`src/rtl/crypt_pkg.sv`:
```
// Shared definitions for the CRYPT block cipher: substitution constant, key schedule,
// byte packing helpers and the decryptor FSM state encoding.
package crypt_pkg;

  localparam logic [7:0] SUB_ADD = 8'h3B;

  typedef enum logic {
    ST_IDLE,
    ST_RUN
  } state_e;

  typedef struct packed {
    logic [7:0] b1;
    logic [7:0] b2;
    logic [7:0] b3;
    logic [7:0] b4;
  } word_bytes_t;

  // The key rotation is left by 8*(r mod 4), then every byte is XORed with the round index.
  function automatic logic [31:0] round_key(input logic [31:0] key, input logic [7:0] r);
    logic [31:0] rot;
    case (r[1:0])
      2'd0:    rot = key;
      2'd1:    rot = {key[23:0], key[31:24]};
      2'd2:    rot = {key[15:0], key[31:16]};
      default: rot = {key[7:0],  key[31:8]};
    endcase
    return rot ^ {4{r}};
  endfunction

  function automatic logic [31:0] pack(input logic [7:0] b1, input logic [7:0] b2,
                                       input logic [7:0] b3, input logic [7:0] b4);
    return {b1, b2, b3, b4};
  endfunction

  function automatic word_bytes_t unpack(input logic [31:0] w);
    return word_bytes_t'(w);
  endfunction

endpackage

```
`src/rtl/crypt_inv_round.sv`:
```
// One inverse cipher round: rotate right a byte, per-byte subtract and nibble swap,
// then remove the round key. Purely combinational.
module crypt_inv_round
  import crypt_pkg::*;
(
  input  logic [31:0] s_i,
  input  logic [31:0] rk_i,
  output logic [31:0] s_o
);

  logic [31:0] rot;
  logic [31:0] swapped;

  assign rot = {s_i[7:0], s_i[31:8]};

  for (genvar i = 0; i < 4; i++) begin : g_byte
    logic [7:0] diff;
    // Byte lanes wrap independently; no borrow crosses into the neighbour lane.
    assign diff              = rot[8*i +: 8] - SUB_ADD;
    assign swapped[8*i +: 8] = {diff[3:0], diff[7:4]};
  end

  assign s_o = swapped ^ rk_i;

endmodule

```
`src/rtl/crypt_decrypt.sv`:
```
// Iterative CRYPT decryptor: loads a ciphertext word, applies one inverse round per
// clock from round ROUNDS-1 down to 0, then registers the plaintext and pulses DONE.
module crypt_decrypt
  import crypt_pkg::*;
#(
  parameter int          ROUNDS = 4,
  parameter logic [31:0] KEY    = 32'hA5C3_0F96
) (
  input  logic       CLK,
  input  logic       RST,
  input  logic       EN,
  input  logic [7:0] IN_1,
  input  logic [7:0] IN_2,
  input  logic [7:0] IN_3,
  input  logic [7:0] IN_4,
  output logic [7:0] OUT_1,
  output logic [7:0] OUT_2,
  output logic [7:0] OUT_3,
  output logic [7:0] OUT_4,
  output logic       BUSY,
  output logic       DONE
);

  localparam logic [3:0] RC_LAST = 4'(ROUNDS - 1);

  state_e      state_q, state_d;
  logic [31:0] s_q;
  logic [31:0] s_next;
  logic [31:0] out_q;
  logic [3:0]  rc_q;
  logic        done_q;
  logic        load;
  logic        last;
  word_bytes_t out_bytes;

  assign load = (state_q == ST_IDLE) && EN;
  assign last = (state_q == ST_RUN) && (rc_q == 4'd0);

  crypt_inv_round u_inv_round (
    .s_i  (s_q),
    .rk_i (round_key(KEY, {4'd0, rc_q})),
    .s_o  (s_next)
  );

  // NOTE: registers take <= so every flop samples pre-edge values regardless of block order.
  always_ff @(posedge CLK or posedge RST) begin
    if (RST) state_q <= ST_IDLE;
    else     state_q <= state_d;
  end

  always_comb begin
    // NOTE: default first so every path assigns state_d and no latch is inferred.
    state_d = state_q;
    case (state_q)
      ST_IDLE: if (EN)   state_d = ST_RUN;
      ST_RUN:  if (last) state_d = ST_IDLE;
      default:           state_d = ST_IDLE;
    endcase
  end

  always_ff @(posedge CLK or posedge RST) begin
    if (RST) begin
      s_q    <= '0;
      rc_q   <= '0;
      out_q  <= '0;
      done_q <= 1'b0;
    end else begin
      done_q <= last;
      if (load) begin
        s_q  <= pack(IN_1, IN_2, IN_3, IN_4);
        rc_q <= RC_LAST;
      end else if (state_q == ST_RUN) begin
        s_q <= s_next;
        if (rc_q != 4'd0) rc_q  <= rc_q - 4'd1;
        if (last)         out_q <= s_next;
      end
    end
  end

  always_comb begin
    out_bytes = unpack(out_q);
    BUSY      = (state_q == ST_RUN);
    DONE      = done_q;
    OUT_1     = out_bytes.b1;
    OUT_2     = out_bytes.b2;
    OUT_3     = out_bytes.b3;
    OUT_4     = out_bytes.b4;
  end

endmodule

```
`config.mk`:
```
export PLATFORM = ihp-sg13g2
export DESIGN_NAME = crypt_decrypt
export DESIGN_NICKNAME = d
export VERILOG_FILES = /design/src/rtl/crypt_pkg.sv /design/src/rtl/crypt_inv_round.sv /design/src/rtl/crypt_decrypt.sv
export SDC_FILE = /design/constraint.sdc
export NUM_CORES = 1
export LEC_CHECK = 0
export ABC_AREA = 0
export BUFFER_PORTS_ARGS = -buffer_cell sg13g2_buf_2
export CAP_MARGIN = 15
export CORE_UTILIZATION = 55
export CTS_CLUSTER_SIZE = 5
export DETAILED_ROUTE_END_ITERATION = 6
export PLACE_DENSITY = 0.8
export REMOVE_ABC_BUFFERS = 1
export SLEW_MARGIN = 10
export SYNTH_ARGS = -nofsm -noshare
export SYNTH_HDL_FRONTEND = slang
export SYNTH_SLANG_ARGS = --single-unit
```
`constraint.sdc`:
```
create_clock -name CLK -period 4.55 [get_ports CLK]
set_clock_uncertainty 0.05 [all_clocks]
set_input_delay 0.455 -clock CLK [delete_from_list [all_inputs] [get_ports CLK]]
set_output_delay 0.455 -clock CLK [all_outputs]
set_load 0.02 [all_outputs]
```
; ---- After elaboration in Yosys (flattened, before gate mapping)
; Cells that the tools add are included.
[word_totals]
ff_bits = 70
in_bits = 35
output_inout_bits = 34
word_cells = 34
[op_classes]
addsub = 5
eq_ne = 2
muxes = 9
bitwise = 4
n_reduce_logical = 9
[op_table]
columns = op, n
row1 = case mux 32 bit (3 select lines), 1
row2 = 2-to-1 mux 32 bit, 2
row3 = "subtractor 8 x 6 -> 8 bit, second input constant", 4
row4 = bitwise XOR 32 x 28 -> 32 bit, 1
row5 = bitwise XOR 32 bit, 1
row6 = 2-to-1 mux 4 bit, 3
row7 = zero test 4 bit, 1
row8 = nonzero test 2 bit, 2
row9 = nonzero test 4 bit, 1
row10 = "subtractor 4 x 1 -> 4 bit, second input constant", 1
row11 = AND reduction 3 bit, 1
row12 = "== test 2 x 1 -> 1 bit, second input constant", 1
row13 = "== test 2 bit, second input constant", 1
row14 = logical AND 1 bit, 2
row15 = zero test 2 bit, 1
row16 = 2-to-1 mux 1 bit, 2
row17 = inverter 1 bit, 2
row18 = case mux 1 bit (2 select lines), 1
row19 = AND reduction 2 bit, 1

; ---- Logic depth before layout (Yosys ltp)
; Gate-level depths: netlist of the first run.
[depth]
ltp_word = 6
mapped_depth = 7
ltp_nobuf = 4

; ---- By module
; From an unflattened synthesis of the first run, not the netlist that was laid out.
[unflattened]
hier_cells = 374
hier_area_um2 = 6796.7
[by_module_without_submodules]
columns = module, n_inst, cells_each, area_each_um2, seq_area_each_um2
row1 = crypt_decrypt, 1, 286, 5646.4, 3429.2
row2 = crypt_inv_round, 1, 88, 1150.3, 0.0

; ---- Least setup slack after synthesis of the first run
; Ideal clock, no wire load.
[synth_path]
kind = in2reg
startpoint = input port EN
endpoint = register s_q[0]
setup_time_ns = 0.126
t_arrival_ns = 0.927
path_slack_ns = 3.447
path_stages = 5
cell_sequence = buf_4 -> buf_2 -> mux2_1 -> nand2_1 -> o21ai_1
[synth_between]
elab_chain_len = 2
elab_cells_between_ends = 3
cone_classes = mux: 1 / reduce/logical: 2
[synth_rtl]
columns = item, line
row1 = start: declaration, crypt_decrypt.sv:11  ; input logic EN,
row2 = logical AND 1 bit (*), crypt_decrypt.sv:36  ; assign load = (state_q == ST_IDLE) && EN;
row3 = 2-to-1 mux 32 bit / nonzero test 2 bit (equally long branches), -
row4 = end signal: assignment, crypt_decrypt.sv:70  ; s_q <= pack(IN_1, IN_2, IN_3, IN_4);
row5 = end signal: assignment, crypt_decrypt.sv:73  ; s_q <= s_next;
row6 = end: declaration, crypt_decrypt.sv:27  ; logic [31:0] s_q;
; Every way passes the cells marked *; elsewhere a longest branch is shown, timed or not.
; A chain may end at the register's enable or synchronous reset.

; ---- Final worst setup path of the first run
[layout_path]
startpoint = register rc_q[0]
endpoint = register out_q[28] (netlist: out_bytes[28])
[layout_between]
elab_chain_len = 4
elab_cells_between_ends = 9
cone_classes = eq/ne: 2 / mux: 1 / bitwise: 2 / reduce/logical: 4
[layout_rtl]
columns = item, line
row1 = start: declaration, crypt_decrypt.sv:30  ; logic [3:0] rc_q;
row2 = start signal: assignment, crypt_decrypt.sv:74  ; if (rc_q != 4'd0) rc_q <= rc_q - 4'd1;
row3 = == test 2 bit (tied with other cells), crypt_pkg.sv:22  ; case (r[1:0])
row4 = case mux 32 bit (3 select lines), crypt_pkg.sv:22
row5 = bitwise XOR 32 x 28 -> 32 bit, crypt_pkg.sv:28  ; return rot ^ {4{r}};
row6 = bitwise XOR 32 bit, crypt_inv_round.sv:23  ; assign s_o = swapped ^ rk_i;
row7 = end signal: assignment, crypt_decrypt.sv:75  ; if (last) out_q <= s_next;
row8 = end: declaration, crypt_decrypt.sv:29  ; logic [31:0] out_q;
; Several ways; a longest one is shown, not always the timed one.

==> impl_metrics.toml, run 1 <==
[logic_synthesis]
synth_comb_area_leader = "XOR/XNOR gates"
seq_area_frac_synth_pct = 49.2
synth_ff_type = "dfrbpq_1"
ys_ff_latch = 70
yosys.area_share.simple_pct = 11.1
syn-cell-area_um2 = 6970
synth_common_cells = "75 x nand2_1, 70 x dfrbpq_1, 66 x o21ai_1"
synth_top_area_share_pct = 49.2
synthCells = 375
synth_cell_types = 27
syn_area_per_cell_um2 = 18.6
yosysTopAreaCell = "dfrbpq_1"
synth_area_leaders = "dfrbpq_1 49%, xnor2_1 11%, o21ai_1 8.6%, nand2_1 7.8%, mux2_1 7.6%"
synth_compound_area_share_pct = 10.6
muxShareOfSynthArea_pct = 8.41
synth_warnings = 1
synth-xor-area-share_pct = 14.2
yosys.cell_count.top_type = "nand2_1"

[hold_path]
min_from = "out_bytes[24]$_DFFE_PP0P_"
hold_path.class = "flip-flop to flip-flop"
hold_end = "out_bytes[24]$_DFFE_PP0P_"
whs_path_depth = 2

[clock_tree]
cts.clk_slew.worst_paths_ps = 30
cts_tree = "done"
h-tree-depth = 4
clock_latency_ps = 330
cts_hold_buf = 0
cts_buffer_depth = 2
postCtsSetupBuffers = 0
cts.repair.resized = 0
numCtsBuffers = 17
cts.sink_count = 70
cts_root_buf = "buf_4"

[cells_and_area]
num_antenna_cells = 0
area_delta_synth_final_pct = 12.9
fin_area_um2 = 7870
nNetsFinal = 510
fin_cells = 483
drive_gt1_share_pct = 19.5
register_area_um2 = 3430
fillers = 620
multi_input_area_um2 = 3090

[critical_path]
worst_path_max_delay_cell = "nand3_1"
r2r_cells = 8
r2r-end = "out_bytes[28]$_DFFE_PP0P_"
r2r_setup_slack_ps = 2750
reg2reg_from = "rc_q[0]$_DFFE_PP0P_"
critPathCaptureType = "flip-flop"
critical_path_class = "flip-flop to flip-flop"
start_kind = "flip-flop"
cp_cell_sequence = "nor2_2, nand3_1, buf_1, buf_1, buf_1, buf_1, buf_1, o21ai_1"
cp.arrival_ps = 1950
critPathMaxStageDelay_ps = 310
crit_top_cell = "buf_1"
critical_path_required_ps = 4700
crit_path_max_fanout = 8

[pwr]
p_sw_share_pct = 32.8
p_clk_share_pct = 14.4
internal-power_mw = 2.08
pwr_density_cell_nw_per_um2 = 393
p_leak_nw = 323
power.net_switching_mw = 1.01
peakVddDrop_mv = 3.60
seq_power_share_pct = 47.0
pwr-share-comb_pct = 38.6

[detailed_routing]
drt_iter0_drc = 140
vias = 2856
drt_pass1_iterations = 4
wl_per_cell_um = 25.8
drc = 0
ant_nets = 0
viasPerCell = 5.91
wirelength_um = 12500

[global_routing]
grt_max_degree = 17
grt_pass1_vias = 2993
grt_overflow = 0
antenna_found_initial = 0
track_usage_pct = 8.14
grt_pass1_wl_um = 19600

[place]
io_buffers = 68
dpl_cell_area_um2 = 7420
post-dp-hpwl_um = 9970
routabilityCongestion = 0.492
place_ws_ps = 2720
place.detailed.instances = 456

[die]
initial_core_util_pct = 56.8
die_h_um = 148
dieArea_um2 = 21800
row_count = 29
io_pins = 69
core_area_um2 = 12300
fp.dieW_um = 148
nWellTaps = 0

[status]
violations = "max-fanout violations"
status = "finished with violations"

[timing]
tns_ps = 0
fin_crit_ps = 1800
timing.hold.ws_ps = 234
rsz0062_at_grt = "false"
worst_pin_slew_ps = 285
slew_headroom_pct = 88.6
final_hold_viol_count = 0
drv_fanout = 1
final-max-slew-violation-count = 0
fmax_ghz = 0.556
layout_setup_ws_ps = 2750
setup_violations = 0
fin_crit_sh_pct = 39.5

[run]
maxCapViolations = 0
==> stage by stage <==
stage               utilization (%)  total power [mW]
finish                         64.2              3.09
detailed placement             60.5              2.66
floorplan                         -              2.28
global route                   64.2              3.28
global placement               60.5              2.62
CTS                            64.2              3.11
==> layer usage <==
| metal | wire [um] | global-route usage (%) | vias to the layer above |
|---|---|---|---|
| Metal5 | 0 | 0 | - |
| Metal3 | 5760 | 13.5 | 48 |
| Metal4 | 340 | 0 | 0 |
| Metal1 | - | - | 1509 |
| Metal2 | 6390 | 19.7 | 1299 |
==> kinds of logic after synthesis <==
logic type | Yosys count
buf+inv | 28
simple gates | 98
xor+xnor | 68
mux | 32
compound gates | 79
flops | 70
==> registers in the layout, summed over array words and instances (netlist names) <==
name / flops
s_q: 32
BUSY: 1
DONE: 1
out_bytes: 32
rc_q: 4
==> worst max-delay path by stage <==
stage	startpoint	to	slack (ps)
after CTS	rc_q[1]$_DFFE_PP0P_	out_bytes[13]$_DFFE_PP0P_	2740
after detailed placement	RST	out_bytes[11]$_DFFE_PP0P_	2720
after global routing	rc_q[0]$_DFFE_PP0P_	out_bytes[28]$_DFFE_PP0P_	2570
after global placement	RST	out_bytes[18]$_DFFE_PP0P_	2780
final	rc_q[0]$_DFFE_PP0P_	out_bytes[28]$_DFFE_PP0P_	2750
after floorplan	rc_q[1]$_DFFE_PP0P_	out_bytes[12]$_DFFE_PP0P_	2230
==> placed cells by master, fill, tap and decap left out, drive strengths merged <==
cell type / Yosys / routed
and2: 4 / 4
nand3: 5 / 5
xnor2: 55 / 55
nor3: 1 / 1
a21o: 5 / 5
dfrbpq: 70 / 70
nor2: 4 / 4
mux2: 32 / 32
inv: 5 / 15
a22oi: 1 / 1
nor2b: 2 / 2
nand2b: 1 / 1
buf: 23 / 121
or2: 1 / 1
and3: 4 / 4
a21oi: 7 / 7
nand2: 76 / 76
o21ai: 66 / 66
xor2: 13 / 13
==> worst max-delay path, delay by kind of cell (launching register included) <==
family | cells | cell delay (ps)
flops | 1 | 230
simple gates | 2 | 500
compound gates | 1 | 110
buf+inv | 5 | 790
==> power by group through the flow <==
| stage | sequential [mW] | clock (mW) | combinational (mW) |
|---|---|---|---|
| 2_1_floorplan | 1.50 | 0 | 0.780 |
| 3_3_place_gp | 1.46 | 0 | 1.16 |
| 3_5_place_dp | 1.46 | 0 | 1.19 |
| 4_1_cts | 1.46 | 0.450 | 1.20 |
| 5_1_grt | 1.48 | 0.477 | 1.32 |
| 6_report | 1.45 | 0.443 | 1.19 |
==> area by class of cell <==
| class | instances | area share (%) |
|---|---|---|
| clock buffers | 17 | 4.98 |
| inverters | 5 | 0.369 |
| flip-flops and latches | 70 | 43.6 |
| clock inverters | 10 | 0.692 |
| repair buffers | 104 | 11.2 |
| multi-input cells | 277 | 39.2 |
Note: power is estimated with default switching activity, not from simulation.
==> run 2, diff against run 1 <==
--- a/config.mk
+++ b/config.mk
@@ -8,10 +8,10 @@
 export ABC_AREA = 0
 export BUFFER_PORTS_ARGS = -buffer_cell sg13g2_buf_2
 export CAP_MARGIN = 15
-export CORE_UTILIZATION = 55
+export CORE_UTILIZATION = 51
 export CTS_CLUSTER_SIZE = 5
 export DETAILED_ROUTE_END_ITERATION = 6
-export PLACE_DENSITY = 0.8
+export PLACE_DENSITY = 0.78
 export REMOVE_ABC_BUFFERS = 1
 export SLEW_MARGIN = 10
 export SYNTH_ARGS = -nofsm -noshare
==> constraint.sdc (replaced) <==
create_clock -name CLK -period 1.6 [get_ports CLK]
set_clock_uncertainty 0.05 [all_clocks]
set_input_delay 0.16 -clock CLK [delete_from_list [all_inputs] [get_ports CLK]]
set_output_delay 0.16 -clock CLK [all_outputs]
set_load 0.02 [all_outputs]
==> impl_metrics.toml, run 2 (synthesis gave the netlist of run 1 again) <==
[status]
status = "finished with violations"
violations = "max-fanout violations"

[timing]
fin_crit_ps = 1240
drv_fanout = 1
worst_pin_slew_ps = 274
final-max-slew-violation-count = 0
slew_headroom_pct = 89.1
rsz0062_at_grt = "false"
fin_crit_sh_pct = 77.3
tns_ps = 0
setup_violations = 0
fmax_ghz = 0.809
final_hold_viol_count = 0

[detailed_routing]
vias = 2881
drt_iter0_drc = 139
ant_nets = 0
drc = 0
wirelength_um = 12900
wl_per_cell_um = 26.4
viasPerCell = 5.88
drt_pass1_iterations = 4

[global_routing]
antenna_found_initial = 0
grt_pass1_wl_um = 20400
grt_overflow = 0
grt_max_degree = 17
track_usage_pct = 7.87
grt_pass1_vias = 2953

[clock_tree]
postCtsSetupBuffers = 0
cts_buffer_depth = 2
cts.repair.resized = 0
cts.sink_count = 70
cts_tree = "done"
cts_hold_buf = 0
clock_latency_ps = 340
cts.clk_slew.worst_paths_ps = 30
cts_root_buf = "buf_4"
numCtsBuffers = 17
h-tree-depth = 4

[critical_path]
critical_path_class = "flip-flop to flip-flop"
critPathCaptureType = "flip-flop"
cp.arrival_ps = 1400
start_kind = "flip-flop"
critical_path_required_ps = 1770
crit_path_max_fanout = 7

[cells_and_area]
drive_gt1_share_pct = 20.0
fin_area_um2 = 7930
multi_input_area_um2 = 3090
register_area_um2 = 3430
area_delta_synth_final_pct = 13.7
layout_commonest_cell = "nand2_1"
nNetsFinal = 517
fin_util_pct = 60.2
fillers = 703
final_cell_mix = "75 x nand2_1, 72 x buf_2, 70 x dfrbpq_1"
num_antenna_cells = 0

[place]
dpl_cell_area_um2 = 7480
io_buffers = 68
post-dp-hpwl_um = 10100
routabilityCongestion = 0.497

[die]
row_count = 30
fp.dieW_um = 152
nWellTaps = 0
initial_core_util_pct = 52.9
core_area_um2 = 13200
io_pins = 69
dieArea_um2 = 23100
die_h_um = 152

[hold_path]
hold_path.class = "input pin to flip-flop"

[pwr]
p_leak_nw = 376
p_total_mw = 8.85
pwr_density_cell_nw_per_um2 = 1120
peakVddDrop_mv = 11.2

[run]
maxCapViolations = 0
==> run 2: report_power, final <==
group	switching (mW)	internal, mW
sequential	0.466	3.67
combinational	1.95	1.48
clock	0.503	0.773
total	2.92	5.93
==> run 2: worst paths after layout <==
kind	slack (ps)	cells past startpoint	from	end
worst max-delay path	360	5	rc_q[1]$_DFFE_PP0P_	out_bytes[20]$_DFFE_PP0P_
worst min-delay path	30	4	IN_2[4]	s_q[20]$_DFFE_PP0P_
worst max register to register	360	5	rc_q[1]$_DFFE_PP0P_	out_bytes[20]$_DFFE_PP0P_
worst min register to register	230	2	out_bytes[27]$_DFFE_PP0P_	out_bytes[27]$_DFFE_PP0P_
max in group asynchronous	760	5	RST	out_bytes[18]$_DFFE_PP0P_
min in group asynchronous	100	2	RST	out_bytes[8]$_DFFE_PP0P_
==> run 2: through the flow <==
| step | setup WS, ps | cells | hold slack [ps] |
|---|---|---|---|
| 2_1_floorplan | -724 | 352 | 244 |
| 3_3_place_gp | 440 | 462 | 223 |
| 3_5_place_dp | 390 | 463 | 225 |
| 4_1_cts | 378 | 490 | 13.2 |
| 5_1_grt | 274 | 490 | 10.7 |
| 6_report | 364 | 490 | 31.1 |
==> run 2: final cells by class <==
cell class,instances,area share (%)
clock inverters,10,0.687
repair buffers,111,11.8
flip-flops and latches,70,43.3
clock buffers,17,4.94
inverters,5,0.366
multi-input cells,277,38.9
==> run 2: metal layers <==
| layer | up-vias | GRT usage (%) | wire [um] |
|---|---|---|---|
| Metal4 | 0 | 0.137 | 282 |
| Metal1 | 1526 | - | - |
| Metal3 | 53 | 12.2 | 5580 |
| Metal5 | - | 0 | 0 |
| Metal2 | 1302 | 20.1 | 7070 |
==> run 2: worst max-delay path, cell delays in order (launching register included) <==
cell      delay (ps)
dfrbpq_1         240
nor2_2           180
nand3_1          120
buf_1            180
buf_1            180
mux2_2           170
==> run 3, diff against run 2 <==
--- a/config.mk
+++ b/config.mk
@@ -8,10 +8,10 @@
 export ABC_AREA = 0
 export BUFFER_PORTS_ARGS = -buffer_cell sg13g2_buf_2
 export CAP_MARGIN = 15
-export CORE_UTILIZATION = 51
+export CORE_UTILIZATION = 55
 export CTS_CLUSTER_SIZE = 5
 export DETAILED_ROUTE_END_ITERATION = 6
-export PLACE_DENSITY = 0.78
+export PLACE_DENSITY = 0.8
 export REMOVE_ABC_BUFFERS = 1
 export SLEW_MARGIN = 10
 export SYNTH_ARGS = -nofsm -noshare
==> constraint.sdc (replaced) <==
create_clock -name CLK -period 1.3 [get_ports CLK]
set_clock_uncertainty 0.05 [all_clocks]
set_input_delay 0.13 -clock CLK [delete_from_list [all_inputs] [get_ports CLK]]
set_output_delay 0.13 -clock CLK [all_outputs]
set_load 0.02 [all_outputs]
==> impl_metrics.toml, run 3 (synthesis gave the netlist of run 1 again) <==
[detailed_routing]
drc = 0
drt_iter0_drc = 192
ant_nets = 0
dr_wl_metal3_um = 5880
drt-metal2-wl_um = 7030
vias = 2989
drt_pass1_iterations = 4
wirelength_um = 13100
viasPerCell = 5.87
wl_per_cell_um = 25.8
metal4WireLength_um = 201

[cells_and_area]
fin_util_pct = 67.0
register_area_um2 = 3430
layout_commonest_cell = "buf_2"
multi_input_area_um2 = 3090
num_antenna_cells = 0
area_delta_synth_final_pct = 17.9
fin_cells = 509
nNetsFinal = 536
drive_gt1_share_pct = 20.8
fin_area_um2 = 8220
fillers = 585
final_cell_mix = "76 x buf_2, 75 x nand2_1, 70 x dfrbpq_1"

[global_routing]
grt_pass1_wl_um = 20200
antenna_found_initial = 0
track_usage_pct = 8.42
grt_pass1_vias = 3076
grt_overflow = 0
grt_max_degree = 17

[critical_path]
critPathTopFamily = "buffers and inverters"
cp.arrival_ps = 1320
critical_path_class = "flip-flop to flip-flop"
r2r_setup_slack_ps = 130
crit_top_cell = "xnor2_1"
critPathCaptureType = "flip-flop"
worst_path_max_delay_cell = "dfrbpq_1"
cp_cell_sequence = "nor2_2, buf_1, buf_2, xnor2_1, xnor2_1, o21ai_1"
critPathMaxStageDelay_ps = 240
critical_path_required_ps = 1460
start_kind = "flip-flop"
crit_path_max_fanout = 6
cp_num_buf_inv = 2

[place]
post-dp-hpwl_um = 9840
place_ws_ps = 151
dpl_cell_area_um2 = 7590
io_buffers = 68
place.detailed.instances = 471
routabilityCongestion = 0.491

[die]
core_area_um2 = 12300
nWellTaps = 0
dieArea_um2 = 21800
io_pins = 69
die_h_um = 148
fp.dieW_um = 148
initial_core_util_pct = 56.8
row_count = 29

[status]
status = "finished with violations"
violations = "max-fanout violations"

[timing]
rsz0062_at_grt = "false"
worst_pin_slew_ps = 269
timing.hold.ws_ps = 14.9
drv_fanout = 1
fin_crit_ps = 1170
tns_ps = 0
final-max-slew-violation-count = 0
fin_crit_sh_pct = 89.7
setup_violations = 0
layout_setup_ws_ps = 134
fmax_ghz = 0.858
final_hold_viol_count = 0
slew_headroom_pct = 89.3

[clock_tree]
cts_root_buf = "buf_4"
numCtsBuffers = 17
h-tree-depth = 4
cts_tree = "done"
clock_latency_ps = 340
cts.sink_count = 70
cts.clk_slew.worst_paths_ps = 30
cts_buffer_depth = 2

[hold_path]
hold_path.class = "input pin to flip-flop"

[pwr]
pwr_density_cell_nw_per_um2 = 1330
p_leak_nw = 311
p_total_mw = 11.0
peakVddDrop_mv = 20.5

[run]
maxCapViolations = 0
run 3: changes by cell type in the layout (fill, tap and decap cells not counted), sizes merged:
| cell | delta |
|---|---|
| dlygate4sd3 | +11 |
| buf | +8 |
run 3: per-layer routing:
metal   GRT usage, %  share of wire (%)  up-vias
Metal5             0              0.015        -
Metal4         0.127                1.5        2
Metal3          13.4                 45       49
Metal2          21.0                 54     1371
Metal1             -                  -     1567
run 3: final cells by class:
cell class | count | share of cell area, %
Inverter | 5 | 0.353
Clock inverter | 10 | 0.662
Clock buffer | 17 | 4.77
Sequential cell | 70 | 41.7
Timing Repair Buffer | 130 | 14.9
Multi-Input combinational cell | 277 | 37.5
run 3: power by group:
group | total, mW | internal, mW | switching [mW]
Combinational | 4.29 | 1.88 | 2.41
Clock | 1.56 | 0.951 | 0.614
Sequential | 5.10 | 4.52 | 0.579
run 3: worst min-delay path, cell delays in order:
cell and delay [ps]:
buf_2 60, mux2_1 110, nand2_1 40, o21ai_1 40
run 3: repair_timing:
item / in CTS / in global routing
hold buffers: 0 / 11
endpoints found under the hold margin: 0 / 11
resized for setup: 0 / 0
setup buffers: 0 / 0
run 3: final timing paths:
path	from	endpoint	cells past startpoint
min in group asynchronous	RST	s_q[10]$_DFFE_PP0P_	3
worst max register to register	rc_q[1]$_DFFE_PP0P_	out_bytes[11]$_DFFE_PP0P_	6
worst min register to register	out_bytes[2]$_DFFE_PP0P_	out_bytes[2]$_DFFE_PP0P_	2
worst max-delay path	rc_q[1]$_DFFE_PP0P_	out_bytes[11]$_DFFE_PP0P_	6
max in group asynchronous	RST	out_bytes[3]$_DFFE_PP0P_	4
worst min-delay path	IN_3[7]	s_q[15]$_DFFE_PP0P_	4
